--- config.mk ---
export PLATFORM = ihp-sg13g2
export DESIGN_NAME = alu_arbiter
export DESIGN_NICKNAME = d
export VERILOG_FILES = /design/src/rtl/alu_arbiter.sv
export SDC_FILE = /design/constraint.sdc
export NUM_CORES = 1
export LEC_CHECK = 0
export BUFFER_PORTS_ARGS = -buffer_cell sg13g2_buf_2
export CELL_PAD_IN_SITES_DETAIL_PLACEMENT = 1
export CELL_PAD_IN_SITES_GLOBAL_PLACEMENT = 1
export CORE_ASPECT_RATIO = 0.6
export CORE_MARGIN = 20
export CORE_UTILIZATION = 37
export DETAILED_ROUTE_END_ITERATION = 12
export GPL_ROUTABILITY_DRIVEN = 0
export PLACE_DENSITY = 0.85
export SYNTH_ARGS = -nofsm -noshare
export SYNTH_HDL_FRONTEND = slang
export SYNTH_SLANG_ARGS = --single-unit
--- constraint.sdc ---
create_clock -name clk -period 1.8 [get_ports clk]
set_clock_uncertainty 0.2 [all_clocks]
set_input_delay 0.18 -clock clk [delete_from_list [all_inputs] [get_ports clk]]
set_output_delay 0.18 -clock clk [all_outputs]
set_load 0.01 [all_outputs]
--- src/rtl/alu_arbiter.sv ---
// alu_arbiter
//   Shares one combinational ALU between two requesters. The arbiter grants a
//   requester in IDLE (round-robin on contention), latches its opcode and
//   operands, drives the ALU for one EXEC cycle, and then holds a registered
//   response in RESP until the consumer accepts it.
//
// Ports
//   clk, rst_n                          clock (rising edge), synchronous active-low reset
//   req0_* / req1_*                     valid/ready handshake plus opcode and operands per requester
//   alu_opcode, alu_exec, alu_a, alu_b  drive the shared ALU (zero outside EXEC)
//   alu_result                          combinational ALU result
//   rsp_valid, rsp_ready                response handshake
//   rsp_id, rsp_data, rsp_err           issuing requester, result, illegal-opcode flag
//   busy                                high while in EXEC or RESP
//   ops_done                            number of accepted responses (wraps)
module alu_arbiter #(
   parameter int WIDTH = 32,
   parameter int CNT_W = 16
) (
   input  logic             clk,
   input  logic             rst_n,
   input  logic             req0_valid,
   output logic             req0_ready,
   input  logic [3:0]       req0_opcode,
   input  logic [WIDTH-1:0] req0_a,
   input  logic [WIDTH-1:0] req0_b,
   input  logic             req1_valid,
   output logic             req1_ready,
   input  logic [3:0]       req1_opcode,
   input  logic [WIDTH-1:0] req1_a,
   input  logic [WIDTH-1:0] req1_b,
   output logic [3:0]       alu_opcode,
   output logic             alu_exec,
   output logic [WIDTH-1:0] alu_a,
   output logic [WIDTH-1:0] alu_b,
   input  logic [WIDTH-1:0] alu_result,
   output logic             rsp_valid,
   input  logic             rsp_ready,
   output logic             rsp_id,
   output logic [WIDTH-1:0] rsp_data,
   output logic             rsp_err,
   output logic             busy,
   output logic [CNT_W-1:0] ops_done
);

   typedef enum logic [1:0] {
      ST_IDLE = 2'd0,
      ST_EXEC = 2'd1,
      ST_RESP = 2'd2
   } state_t;

   localparam logic [CNT_W-1:0] CNT_ONE  = {{(CNT_W-1){1'b0}}, 1'b1};
   localparam logic [CNT_W-1:0] CNT_ZERO = {CNT_W{1'b0}};
   localparam logic [WIDTH-1:0] DATA_ZERO = {WIDTH{1'b0}};

   state_t           state_r, state_s;
   logic             rr_r;          // requester preferred on contention
   logic             id_r;
   logic [3:0]       op_r;
   logic [WIDTH-1:0] a_r, b_r;
   logic             illegal_r;
   logic             rsp_valid_r, rsp_id_r, rsp_err_r;
   logic [WIDTH-1:0] rsp_data_r;
   logic [CNT_W-1:0] ops_r;
   logic             grant_s, grant_id_s;

   // Opcodes above XOR (4) have no ALU meaning.
   function automatic logic is_illegal(input logic [3:0] op);
      return (op > 4'd4);
   endfunction

   // Arbitration: only in IDLE and never while reset is asserted.
   always_comb begin
      grant_s    = 1'b0;
      grant_id_s = 1'b0;
      if ((state_r == ST_IDLE) && rst_n) begin
         if (req0_valid && req1_valid) begin
            grant_s    = 1'b1;
            grant_id_s = rr_r;
         end else if (req0_valid) begin
            grant_s    = 1'b1;
            grant_id_s = 1'b0;
         end else if (req1_valid) begin
            grant_s    = 1'b1;
            grant_id_s = 1'b1;
         end else begin
            grant_s    = 1'b0;
            grant_id_s = 1'b0;
         end
      end else begin
         grant_s    = 1'b0;
         grant_id_s = 1'b0;
      end
   end

   // Next-state logic for the IDLE -> EXEC -> RESP sequence.
   always_comb begin
      state_s = state_r;
      case (state_r)
         ST_IDLE: begin
            if (grant_s) state_s = ST_EXEC;
            else         state_s = ST_IDLE;
         end
         ST_EXEC: state_s = ST_RESP;
         ST_RESP: begin
            if (rsp_ready) state_s = ST_IDLE;
            else           state_s = ST_RESP;
         end
         default: state_s = ST_IDLE;
      endcase
   end

   // ALU drive: latched operation is presented only during EXEC.
   always_comb begin
      alu_opcode = 4'd0;
      alu_exec   = 1'b0;
      alu_a      = DATA_ZERO;
      alu_b      = DATA_ZERO;
      if (state_r == ST_EXEC) begin
         alu_opcode = op_r;
         alu_exec   = ~illegal_r;
         alu_a      = a_r;
         alu_b      = b_r;
      end else begin
         alu_opcode = 4'd0;
         alu_exec   = 1'b0;
         alu_a      = DATA_ZERO;
         alu_b      = DATA_ZERO;
      end
   end

   // State, operation latch, response register and completion counter.
   always_ff @(posedge clk) begin
      if (!rst_n) begin
         state_r     <= ST_IDLE;
         rr_r        <= 1'b0;
         id_r        <= 1'b0;
         op_r        <= 4'd0;
         a_r         <= DATA_ZERO;
         b_r         <= DATA_ZERO;
         illegal_r   <= 1'b0;
         rsp_valid_r <= 1'b0;
         rsp_id_r    <= 1'b0;
         rsp_data_r  <= DATA_ZERO;
         rsp_err_r   <= 1'b0;
         ops_r       <= CNT_ZERO;
      end else begin
         state_r     <= state_s;
         rsp_valid_r <= (state_s == ST_RESP);
         if (grant_s) begin
            id_r      <= grant_id_s;
            op_r      <= grant_id_s ? req1_opcode : req0_opcode;
            a_r       <= grant_id_s ? req1_a : req0_a;
            b_r       <= grant_id_s ? req1_b : req0_b;
            illegal_r <= is_illegal(grant_id_s ? req1_opcode : req0_opcode);
            rr_r      <= ~grant_id_s;
         end
         // An illegal op never fires the ALU, so its result is forced to zero.
         if (state_r == ST_EXEC) begin
            rsp_data_r <= illegal_r ? DATA_ZERO : alu_result;
            rsp_err_r  <= illegal_r;
            rsp_id_r   <= id_r;
         end
         if ((state_r == ST_RESP) && rsp_ready) begin
            ops_r <= ops_r + CNT_ONE;
         end
      end
   end

   assign req0_ready = grant_s & ~grant_id_s;
   assign req1_ready = grant_s &  grant_id_s;
   assign rsp_valid  = rsp_valid_r;
   assign rsp_id     = rsp_id_r;
   assign rsp_data   = rsp_data_r;
   assign rsp_err    = rsp_err_r;
   assign busy       = (state_r != ST_IDLE);
   assign ops_done   = ops_r;

endmodule
==> results of run 1 <==
flip-flops by register name, indices dropped and copies added, names as in the netlist:
register   cells
a_r           32
b_r           32
id_r           1
illegal_r      1
op_r           4
ops_done      16
rr_r           1
rsp_data      32
rsp_err        1
rsp_id         1
state_r        2
worst max-delay path, cell delays in order (launching register included):
cell and delay (ps):
dfrbpq_1 230, nor2_2 120, and4_2 270, buf_8 120, buf_8 80, a22oi_1 80
dlygate4sd3_1 400, a21oi_1 70
stage by stage:
| step | cells | hold WS, ps | setup slack [ps] | power [W] |
|---|---|---|---|---|
| floorplan | 774 | 71.70 | 490.0 | 0.004337 |
| global placement | 1104 | 79.55 | 328.4 | 0.004707 |
| detailed placement | 1104 | 85.45 | 241.8 | 0.004727 |
| CTS | 1329 | 36.07 | 8.773 | 0.008685 |
| global route | 1329 | 22.61 | 11.70 | 0.009081 |
| finish | 1329 | 8.593 | 83.29 | 0.008850 |
where the power goes:
group | internal (W) | switching (W)
registers | 0.00391 | 0.0000705
logic | 0.000546 | 0.000507
clock network | 0.00264 | 0.00117
cells by family (layout without fill, tap and decap cells):
kind of cell | Yosys count | count (layout) | synth area share
multiplexers | 9 | 9 | 0.01484
XOR/XNOR | 8 | 8 | 0.01055
AO/OA/AOI/OAI | 178 | 178 | 0.1587
buffers and inverters | 70 | 625 | 0.05324
other | 1 | 123 | 0.0006593
AND/OR/NAND/NOR | 263 | 263 | 0.2146
flip-flops | 123 | 123 | 0.5474
metal layers:
metal,track usage,vias up,part of all wire
Metal2,0.3936,3941,0.57
Metal1,-,3595,-
Metal3,0.1724,414,0.36
Metal5,0.0007522,-,0.0015
Metal4,0.01605,2,0.074
placed cells by master, fill, tap and decap left out, drive strengths merged, types with 5 or more instances in the layout:
cell type | netlist | routed
a21o | 5 | 5
a21oi | 104 | 104
a22oi | 64 | 64
and2 | 72 | 72
and3 | 5 | 5
buf | 61 | 440
dfrbpq | 123 | 123
dlygate4sd3 | 0 | 171
inv | 9 | 14
mux2 | 9 | 9
nand2 | 105 | 105
nand2b | 5 | 5
nand3 | 5 | 5
nand3b | 35 | 35
nand4 | 5 | 5
nor2 | 16 | 16
o21ai | 5 | 5
tiehi | 1 | 123
xnor2 | 7 | 7
cell type report:
cell class / count / area, um2 / area share
Timing Repair Buffer: 562 / 6387 / 0.3311
Sequential cell: 123 / 6026 / 0.3124
Multi-Input combinational cell: 458 / 4402 / 0.2282
Clock buffer: 49 / 1504 / 0.07799
Tie cell: 123 / 892.7 / 0.04628
Inverter: 9 / 48.99 / 0.002540
Clock inverter: 5 / 27.22 / 0.001411
worst paths after layout:
kind	endpoint	slack [ps]	depth (start not counted)
min	rr_r	9	5
min reg2reg	rsp_data[17]	90	2
max	b_r[20]	80	7
max reg2reg	b_r[20]	80	7
what timing repair did:
action | CTS | global route
endpoints found under the setup margin | 13 | 39
pin swaps | 0 | 0
endpoints found under the hold margin | 106 | 0
gates resized for setup | 1 | 7
hold buffers | 171 | 0
==> results.json, run 1 <==
{
  "status": "finished with violations",
  "failed_checks": "max-fanout violations",
  "wirelength_metal2_mm": 28.16,
  "numPortBuffers": 295,
  "cts_made_buffers": 49,
  "finalHoldViolations": 0,
  "grt_pass1_wl_mm": 70.24,
  "htreeDepth": 5,
  "clock_latency_ps": 360,
  "row_count": 34,
  "finalNetCount": 1499,
  "yosysMostFrequentCell": "dfrbpq_1",
  "crit_fanout": 8,
  "ys_seq_area_frac": 0.5474,
  "peakVddDrop_mv": 14.55,
  "die_area_um2": 45610,
  "ys.warnings.count": 1,
  "insertedDiodeCount": 0,
  "drv_fanout": 1,
  "routed_wl_mm": 49.49,
  "ios": 296,
  "syn_area_per_cell_um2": 16.89,
  "hp-class": "in2reg",
  "critPathLaunchType": "register",
  "routedWlPerCell_um": 37.24,
  "synth.top_cell.area_share": 0.5474,
  "routed_via_density": 5.983,
  "cp.required_ps": 1830,
  "synthTopCellsByArea": "dfrbpq_1 55%, a21oi_1 8.6%, nand2_1 6.9%",
  "gr-usage-all-layers": 0.1391,
  "antenna_found_initial": 0,
  "synth_cell_types": 31,
  "worst_pin_slew_ps": 400.0,
  "fin_crit_ps": 1717,
  "design_area_um2": 19290,
  "dieWidth_um": 262.7,
  "cts_tree": "done",
  "power.density_nw_per_um2": 458.9,
  "min_from": "req1_valid",
  "setup_tns_ps": 0,
  "postCtsSetupBuffers": 0,
  "final_util": 0.6753,
  "taps": 0,
  "fmax_ghz": 0.5825,
  "wl_metal4_mm": 3.671,
  "overflow": 0,
  "synthFlopType": "dfrbpq_1",
  "first_pass_iters": 5,
  "period_share": 0.9537,
  "clk_pin_slew_ps": 20,
  "slew_headroom": 0.8405,
  "cts-root-buf": "buf_8",
  "grt_max_degree": 17,
  "die_h_um": 173.6,
  "postSynthCellCount": 652,
  "drcViolationCount": 0,
  "vias": 7952,
  "slew_viol_final": 0,
  "arrival_ps": 1750,
  "wl_metal3_mm": 17.59,
  "grt_pass1_vias": 7937,
  "worstSetupEndpointType": "register",
  "rsz0062_at_grt": "no",
  "nFillCells": 1837,
  "synth.largest_area_cell": "dfrbpq_1",
  "ys_ff_latch": 123,
  "crit_path_start": "state_r[1]",
  "synthToLayoutAreaGrowth_pct": 75.18,
  "cap_violations": 0,
  "critPathKind": "reg2reg",
  "drive_above_1_share": 0.2882,
  "postPlaceCellArea_um2": 14950,
  "ant_nets": 0,
  "numClockSinks": 123,
  "synth_common_cells": "123 x dfrbpq_1, 105 x nand2_1, 104 x a21oi_1",
  "drt_iter0_drc": 678,
  "clock_path_buffers": 3,
  "rr_startpoint": "state_r[1]",
  "p_leak_nw": 601.2,
  "dpl.hpwl_mm": 28.78,
  "initial_core_util": 0.3855,
  "coreArea_um2": 28560,
  "syn_area_um2": 11010,
  "setup_violations": 0
}
(Power assumes the default switching activity.)
==> run 2, diff against run 1 <==
--- a/config.mk
+++ b/config.mk
@@ -11,9 +11,12 @@
 export CORE_ASPECT_RATIO = 0.6
 export CORE_MARGIN = 20
 export CORE_UTILIZATION = 37
+export CTS_CLUSTER_SIZE = 5
 export DETAILED_ROUTE_END_ITERATION = 12
 export GPL_ROUTABILITY_DRIVEN = 0
+export HOLD_SLACK_MARGIN = 0.15
 export PLACE_DENSITY = 0.85
+export SLEW_MARGIN = 20
 export SYNTH_ARGS = -nofsm -noshare
 export SYNTH_HDL_FRONTEND = slang
 export SYNTH_SLANG_ARGS = --single-unit
==> run 2 against run 1 <==
Net effect:
- the flow finishes with violations (max-fanout violations, negative setup slack)
- sequential cell count stayed put
- clock power rose by 2%
- non-clock buffer count up 88
- die area stayed put
- count of clock-buffer cells in the layout is the same
- critical path type is now reg2out
- largest cell class unchanged
==> results.json, run 2 (same netlist as run 1, synthesis figures left out) <==
{
  "status": "finished with violations",
  "failed_checks": "max-fanout violations, negative setup slack",
  "clock_latency_ps": 360,
  "layout.cells.most_common": "buf_2",
  "swShare": 0.2089,
  "routed_via_density": 6.236,
  "design_area_um2": 20700,
  "most-common-layout-cells": "321 x buf_2, 251 x dlygate4sd3_1, 123 x tiehi",
  "die_area_um2": 45610,
  "vias": 8837,
  "power.density_nw_per_um2": 441.3,
  "ios": 296,
  "slew_viol_final": 0,
  "peakVddDrop_mv": 5.429,
  "slowest_delay_ps": 210,
  "finalNetCount": 1587,
  "cp.required_ps": 1420,
  "use_metal3": 0.1868,
  "overflow": 0,
  "numClockSinks": 123,
  "cp_top_family": "buffers and inverters",
  "p_sw_w": 0.001908,
  "comb_power_share": 0.138,
  "first_pass_iters": 4,
  "crit_fanout": 7,
  "cts_tree": "done",
  "drv_fanout": 1,
  "clock_path_buffers": 3,
  "grt_max_degree": 17,
  "cap_violations": 0,
  "final_cells": 1417,
  "numPortBuffers": 295,
  "clk_pin_slew_ps": 30,
  "grt_pass1_vias": 8359,
  "taps": 0,
  "slew_headroom": 0.8358,
  "fin_crit_ps": 1899,
  "crit_path_start": "state_r[1]",
  "power_frac_clock": 0.426,
  "critPathKind": "reg2out",
  "path_buf_inv": 5,
  "drcViolationCount": 0,
  "rr_startpoint": "state_r[1]",
  "fmax_ghz": 0.5265,
  "cts-root-buf": "buf_8",
  "p_int_w": 0.007224,
  "grt_pass1_wl_mm": 74.44,
  "fin_ws_ps": -99.24,
  "dpl.hpwl_mm": 28.78,
  "dp_cells": 1104,
  "crit_cells": 7,
  "worst_pin_slew_ps": 411.6,
  "drive_above_1_share": 0.2795,
  "top_usage_layer": "Metal2",
  "crit_path_cell_trace": "buf_2 -> nor2b_2 -> buf_8 -> buf_2 -> buf_1 -> and2_1 -> buf_2",
  "die_h_um": 173.6,
  "ant_nets": 0,
  "crit_path_frequent_cell": "buf_2",
  "gr-usage-all-layers": 0.1464,
  "seqPwrFrac": 0.437,
  "reg2reg_depth": 9,
  "synthToLayoutAreaGrowth_pct": 87.99,
  "rrSetupSlack_ps": 10,
  "period_share": 1.055,
  "antenna_found_initial": 0,
  "metal2_usage": 0.4092,
  "finalHoldViolations": 0,
  "coreArea_um2": 28560,
  "cts_made_buffers": 49,
  "worstSetupEndpointType": "output pin",
  "htreeDepth": 5,
  "crit_slowest_cell": "buf_1",
  "initial_core_util": 0.3855,
  "postPlaceCellArea_um2": 14950,
  "critPathLaunchType": "register",
  "dieWidth_um": 262.7,
  "cp-endpoint": "alu_a[0]",
  "setup_violations": 4,
  "p_leak_nw": 522.6,
  "insertedDiodeCount": 0,
  "grtUsagemetal4": 0.01586,
  "routedWlPerCell_um": 40.70,
  "hp-class": "reg2reg",
  "routed_wl_mm": 57.67,
  "nFillCells": 1802,
  "r2r_end": "a_r[4]",
  "drt_iter0_drc": 953,
  "arrival_ps": 1520,
  "row_count": 34
}
run 2: cell types whose count changed in the layout (fill, tap and decap cells not counted), moves of 3 or more:
cell,before,now
buf_2,315,321
dlygate4sd3_1,171,251
a21oi_2,0,3
a21oi_1,104,101
run 2: area by class of cell:
class	instances	area, um2	share of cell area
inverters	9	50.80	0.002455
repair buffers	650	7777	0.3757
clock inverters	5	27.22	0.001315
tie cells	123	892.7	0.04313
clock buffers	49	1504	0.07267
multi-input cells	458	4416	0.2134
flip-flops and latches	123	6029	0.2913
run 2: power by group through the flow:
stage / combinational, W / clock [W] / sequential, W
finish: 0.00126 / 0.00389 / 0.00399
global route: 0.00132 / 0.00400 / 0.00399
CTS: 0.00107 / 0.00374 / 0.00397
detailed placement: 0.000730 / 0 / 0.00400
global placement: 0.000715 / 0 / 0.00399
floorplan: 0.000352 / 0 / 0.00399
run 2: worst register-to-register path, stage by stage, from the launching register on:
cell and delay, ps:
dfrbpq_2 200, nor2_2 120, and4_1 230, buf_8 120, buf_1 90, buf_2 90, buf_2 100, a22oi_1 80
a21oi_1 80, dlygate4sd3_1 370
run 2: what timing repair did:
action                                  in CTS  in global routing
pin swaps                                    0                  4
hold endpoints to repair                   118                 21
cloned                                       0                  0
setup buffers                                0                  8
endpoints found under the setup margin      13                 80
resized for setup                            1                 21
hold buffers                               232                 21
run 2: worst min path at each step:
stage | startpoint | to | slack (ps) | depth (start not counted)
final | a_r[20] | a_r[20] | 110 | 2
after global routing | a_r[18] | a_r[18] | 130 | 2
after CTS | a_r[17] | a_r[17] | 90 | 2
after detailed placement | a_r[17] | a_r[17] | 90 | 2
after global placement | rsp_data[2] | rsp_data[2] | 80 | 2
after floorplan | b_r[16] | b_r[16] | 70 | 2
run 2: per-stage QoR:
| stage | TNS, ps | utilization | hold slack [ps] | worst slack (ps) | power, W |
|---|---|---|---|---|---|
| CTS | 0 | 0.7096 | 91.20 | 8.773 | 0.008777 |
| finish | -115.0 | 0.7246 | 106.2 | -99.24 | 0.009133 |
| floorplan | 0 | - | 71.70 | 490.0 | 0.004337 |
| global placement | 0 | 0.5233 | 79.55 | 328.4 | 0.004707 |
| global route | -646.1 | 0.7246 | 131.3 | -163.5 | 0.009310 |
| detailed placement | 0 | 0.5233 | 85.45 | 241.8 | 0.004727 |
run 2: layer usage:
| metal | vias up | wire (um) |
|---|---|---|
| Metal1 | 3760 | - |
| Metal2 | 4534 | 31860 |
| Metal3 | 533 | 21370 |
| Metal4 | 10 | 4401 |
| Metal5 | - | 42 |
==> run 3, diff against run 2 <==
--- a/config.mk
+++ b/config.mk
@@ -13,8 +13,8 @@
 export CORE_UTILIZATION = 37
 export CTS_CLUSTER_SIZE = 5
 export DETAILED_ROUTE_END_ITERATION = 12
-export GPL_ROUTABILITY_DRIVEN = 0
 export HOLD_SLACK_MARGIN = 0.15
+export MAX_ROUTING_LAYER = Metal4
 export PLACE_DENSITY = 0.85
 export SLEW_MARGIN = 20
 export SYNTH_ARGS = -nofsm -noshare
==> run 3 against run 2 <==
Net effect:
- the run ends with max-fanout violations unresolved
- global-route usage is 5.6 points higher
- setup slack better by 99 ps
- via count is 0.86% lower
- first-iteration DRC count is 13% lower
- die area stayed put
- utilization hardly changed
- clock power hardly changed
- power is 0.28% lower
- count of clock-buffer cells in the layout stayed put
- combinational power hardly changed
- non-clock buffer count is 1 lower
- highest routed layer is now Metal4
==> results.json, run 3 (same netlist as run 1, synthesis figures left out) <==
{
  "first_pass_iters": 5,
  "grt_pass1_vias": 8407,
  "slowest_delay_ps": 430,
  "vias": 8761,
  "finalNetCount": 1586,
  "crit_slowest_cell": "dlygate4sd3_1",
  "synthToLayoutAreaGrowth_pct": 88.05,
  "ios": 296,
  "crit_path_cell_trace": "dlygate4sd3_1 -> buf_2 -> buf_1 -> inv_2 -> buf_8 -> buf_8 -> buf_2 -> a21oi_1 -> dlygate4sd3_1",
  "cts_made_buffers": 49,
  "slew_viol_final": 0,
  "wirelength_metal2_mm": 30.84,
  "fin_crit_ps": 1800,
  "cp.required_ps": 1840,
  "dieWidth_um": 262.7,
  "drt_iter0_drc": 830,
  "worst_pin_slew_ps": 423.4,
  "coreArea_um2": 28560,
  "swShare": 0.2066,
  "cts_tree": "done",
  "routed_via_density": 6.187,
  "cap_violations": 0,
  "grt_pass1_wl_mm": 74.64,
  "p_int_w": 0.007224,
  "clock_latency_ps": 360,
  "failed_checks": "max-fanout violations",
  "initial_core_util": 0.3855,
  "p_leak_nw": 522.4,
  "power.density_nw_per_um2": 439.8,
  "ant_nets": 0,
  "wl_metal4_mm": 5.026,
  "min_from": "a_r[20]",
  "seqPwrFrac": 0.438,
  "p_sw_w": 0.001882,
  "row_count": 34,
  "dp_slack_ps": 241.8,
  "finalHoldViolations": 0,
  "insertedDiodeCount": 0,
  "gp_congestion": 0.7486,
  "power_frac_clock": 0.426,
  "hp-class": "reg2reg",
  "routed_wl_mm": 56.67,
  "antenna_found_initial": 0,
  "layout.cells.most_common": "buf_2",
  "fin_ws_ps": 0.2156,
  "fmax_ghz": 0.5556,
  "peakVddDrop_mv": 44.16,
  "arrival_ps": 1840,
  "drive_above_1_share": 0.2811,
  "worstSetupEndpointType": "register",
  "clk_pin_slew_ps": 30,
  "dpl.hpwl_mm": 28.78,
  "numPortBuffers": 295,
  "die_h_um": 173.6,
  "design_area_um2": 20700,
  "drcViolationCount": 0,
  "clock_path_buffers": 3,
  "total_power_w": 0.009107,
  "postPlaceCellArea_um2": 14950,
  "critPathKind": "in2reg",
  "grt_max_degree": 17,
  "critPathLaunchType": "primary input",
  "taps": 0,
  "rr_startpoint": "state_r[1]",
  "routedWlPerCell_um": 40.02,
  "wl_metal3_mm": 20.80,
  "gr-usage-all-layers": 0.2024,
  "most-common-layout-cells": "322 x buf_2, 251 x dlygate4sd3_1, 123 x tiehi",
  "crit_path_start": "rst_n",
  "cts-root-buf": "buf_8",
  "numClockSinks": 123,
  "final_util": 0.7249,
  "period_share": 0.9999,
  "htreeDepth": 5,
  "crit_fanout": 8,
  "overflow": 0,
  "slew_headroom": 0.8312,
  "comb_power_share": 0.137,
  "die_area_um2": 45610,
  "status": "finished with violations",
  "drv_fanout": 1,
  "setup_violations": 0
}
## run 3: timing repair
| action | 4_1_cts | 5_1_grt |
|---|---|---|
| gates resized for setup | 1 | 24 |
| hold buffers | 232 | 21 |
| endpoints found under the setup margin | 13 | 81 |
| endpoints found under the hold margin | 118 | 21 |
| pin swaps | 0 | 3 |
| setup buffers | 0 | 6 |
## run 3: worst max-delay path, delay by kind of cell
kind | cells | cell delay (ps)
buffers and inverters | 8 | 1530
AOI/OAI and AO/OA | 1 | 120
## run 3: metrics by stage
stage          hold WS, ps  TNS, ps  cells
6_report             106.9        0   1416
5_1_grt              125.8   -113.0   1416
3_3_place_gp         79.55        0   1104
4_1_cts              91.20        0   1390
2_1_floorplan        71.70        0    774
3_5_place_dp         85.45        0   1104
## run 3: final cells by class
| type | instances | area, um2 |
|---|---|---|
| timing repair buffer | 649 | 7778 |
| inverter | 9 | 50.80 |
| sequential | 123 | 6029 |
| clock inverter | 5 | 27.22 |
| tie | 123 | 892.7 |
| clock buffer | 49 | 1504 |
| fill | 1793 | 7858 |
| multi-input combinational | 458 | 4422 |
## run 3: power groups by stage
stage | logic (W) | registers (W) | clock network [W]
2_1_floorplan | 0.000352 | 0.00399 | 0
3_3_place_gp | 0.000715 | 0.00399 | 0
3_5_place_dp | 0.000730 | 0.00400 | 0
4_1_cts | 0.00107 | 0.00397 | 0.00374
5_1_grt | 0.00131 | 0.00399 | 0.00400
6_report | 0.00124 | 0.00399 | 0.00388
## run 3: final timing paths
| path | to | slack (ps) | cells after the start |
|---|---|---|---|
| max | rsp_data[22] | 0.2 | 9 |
| min | a_r[20] | 110 | 2 |
| max reg2reg | a_r[4] | 30 | 9 |
| min reg2reg | a_r[20] | 110 | 2 |
## run 3: layer usage
layer / part of all wire / GRT usage
Metal3: 0.37 / 0.1877
Metal2: 0.54 / 0.4084
Metal4: 0.089 / 0.01501
Metal5: 0 / -
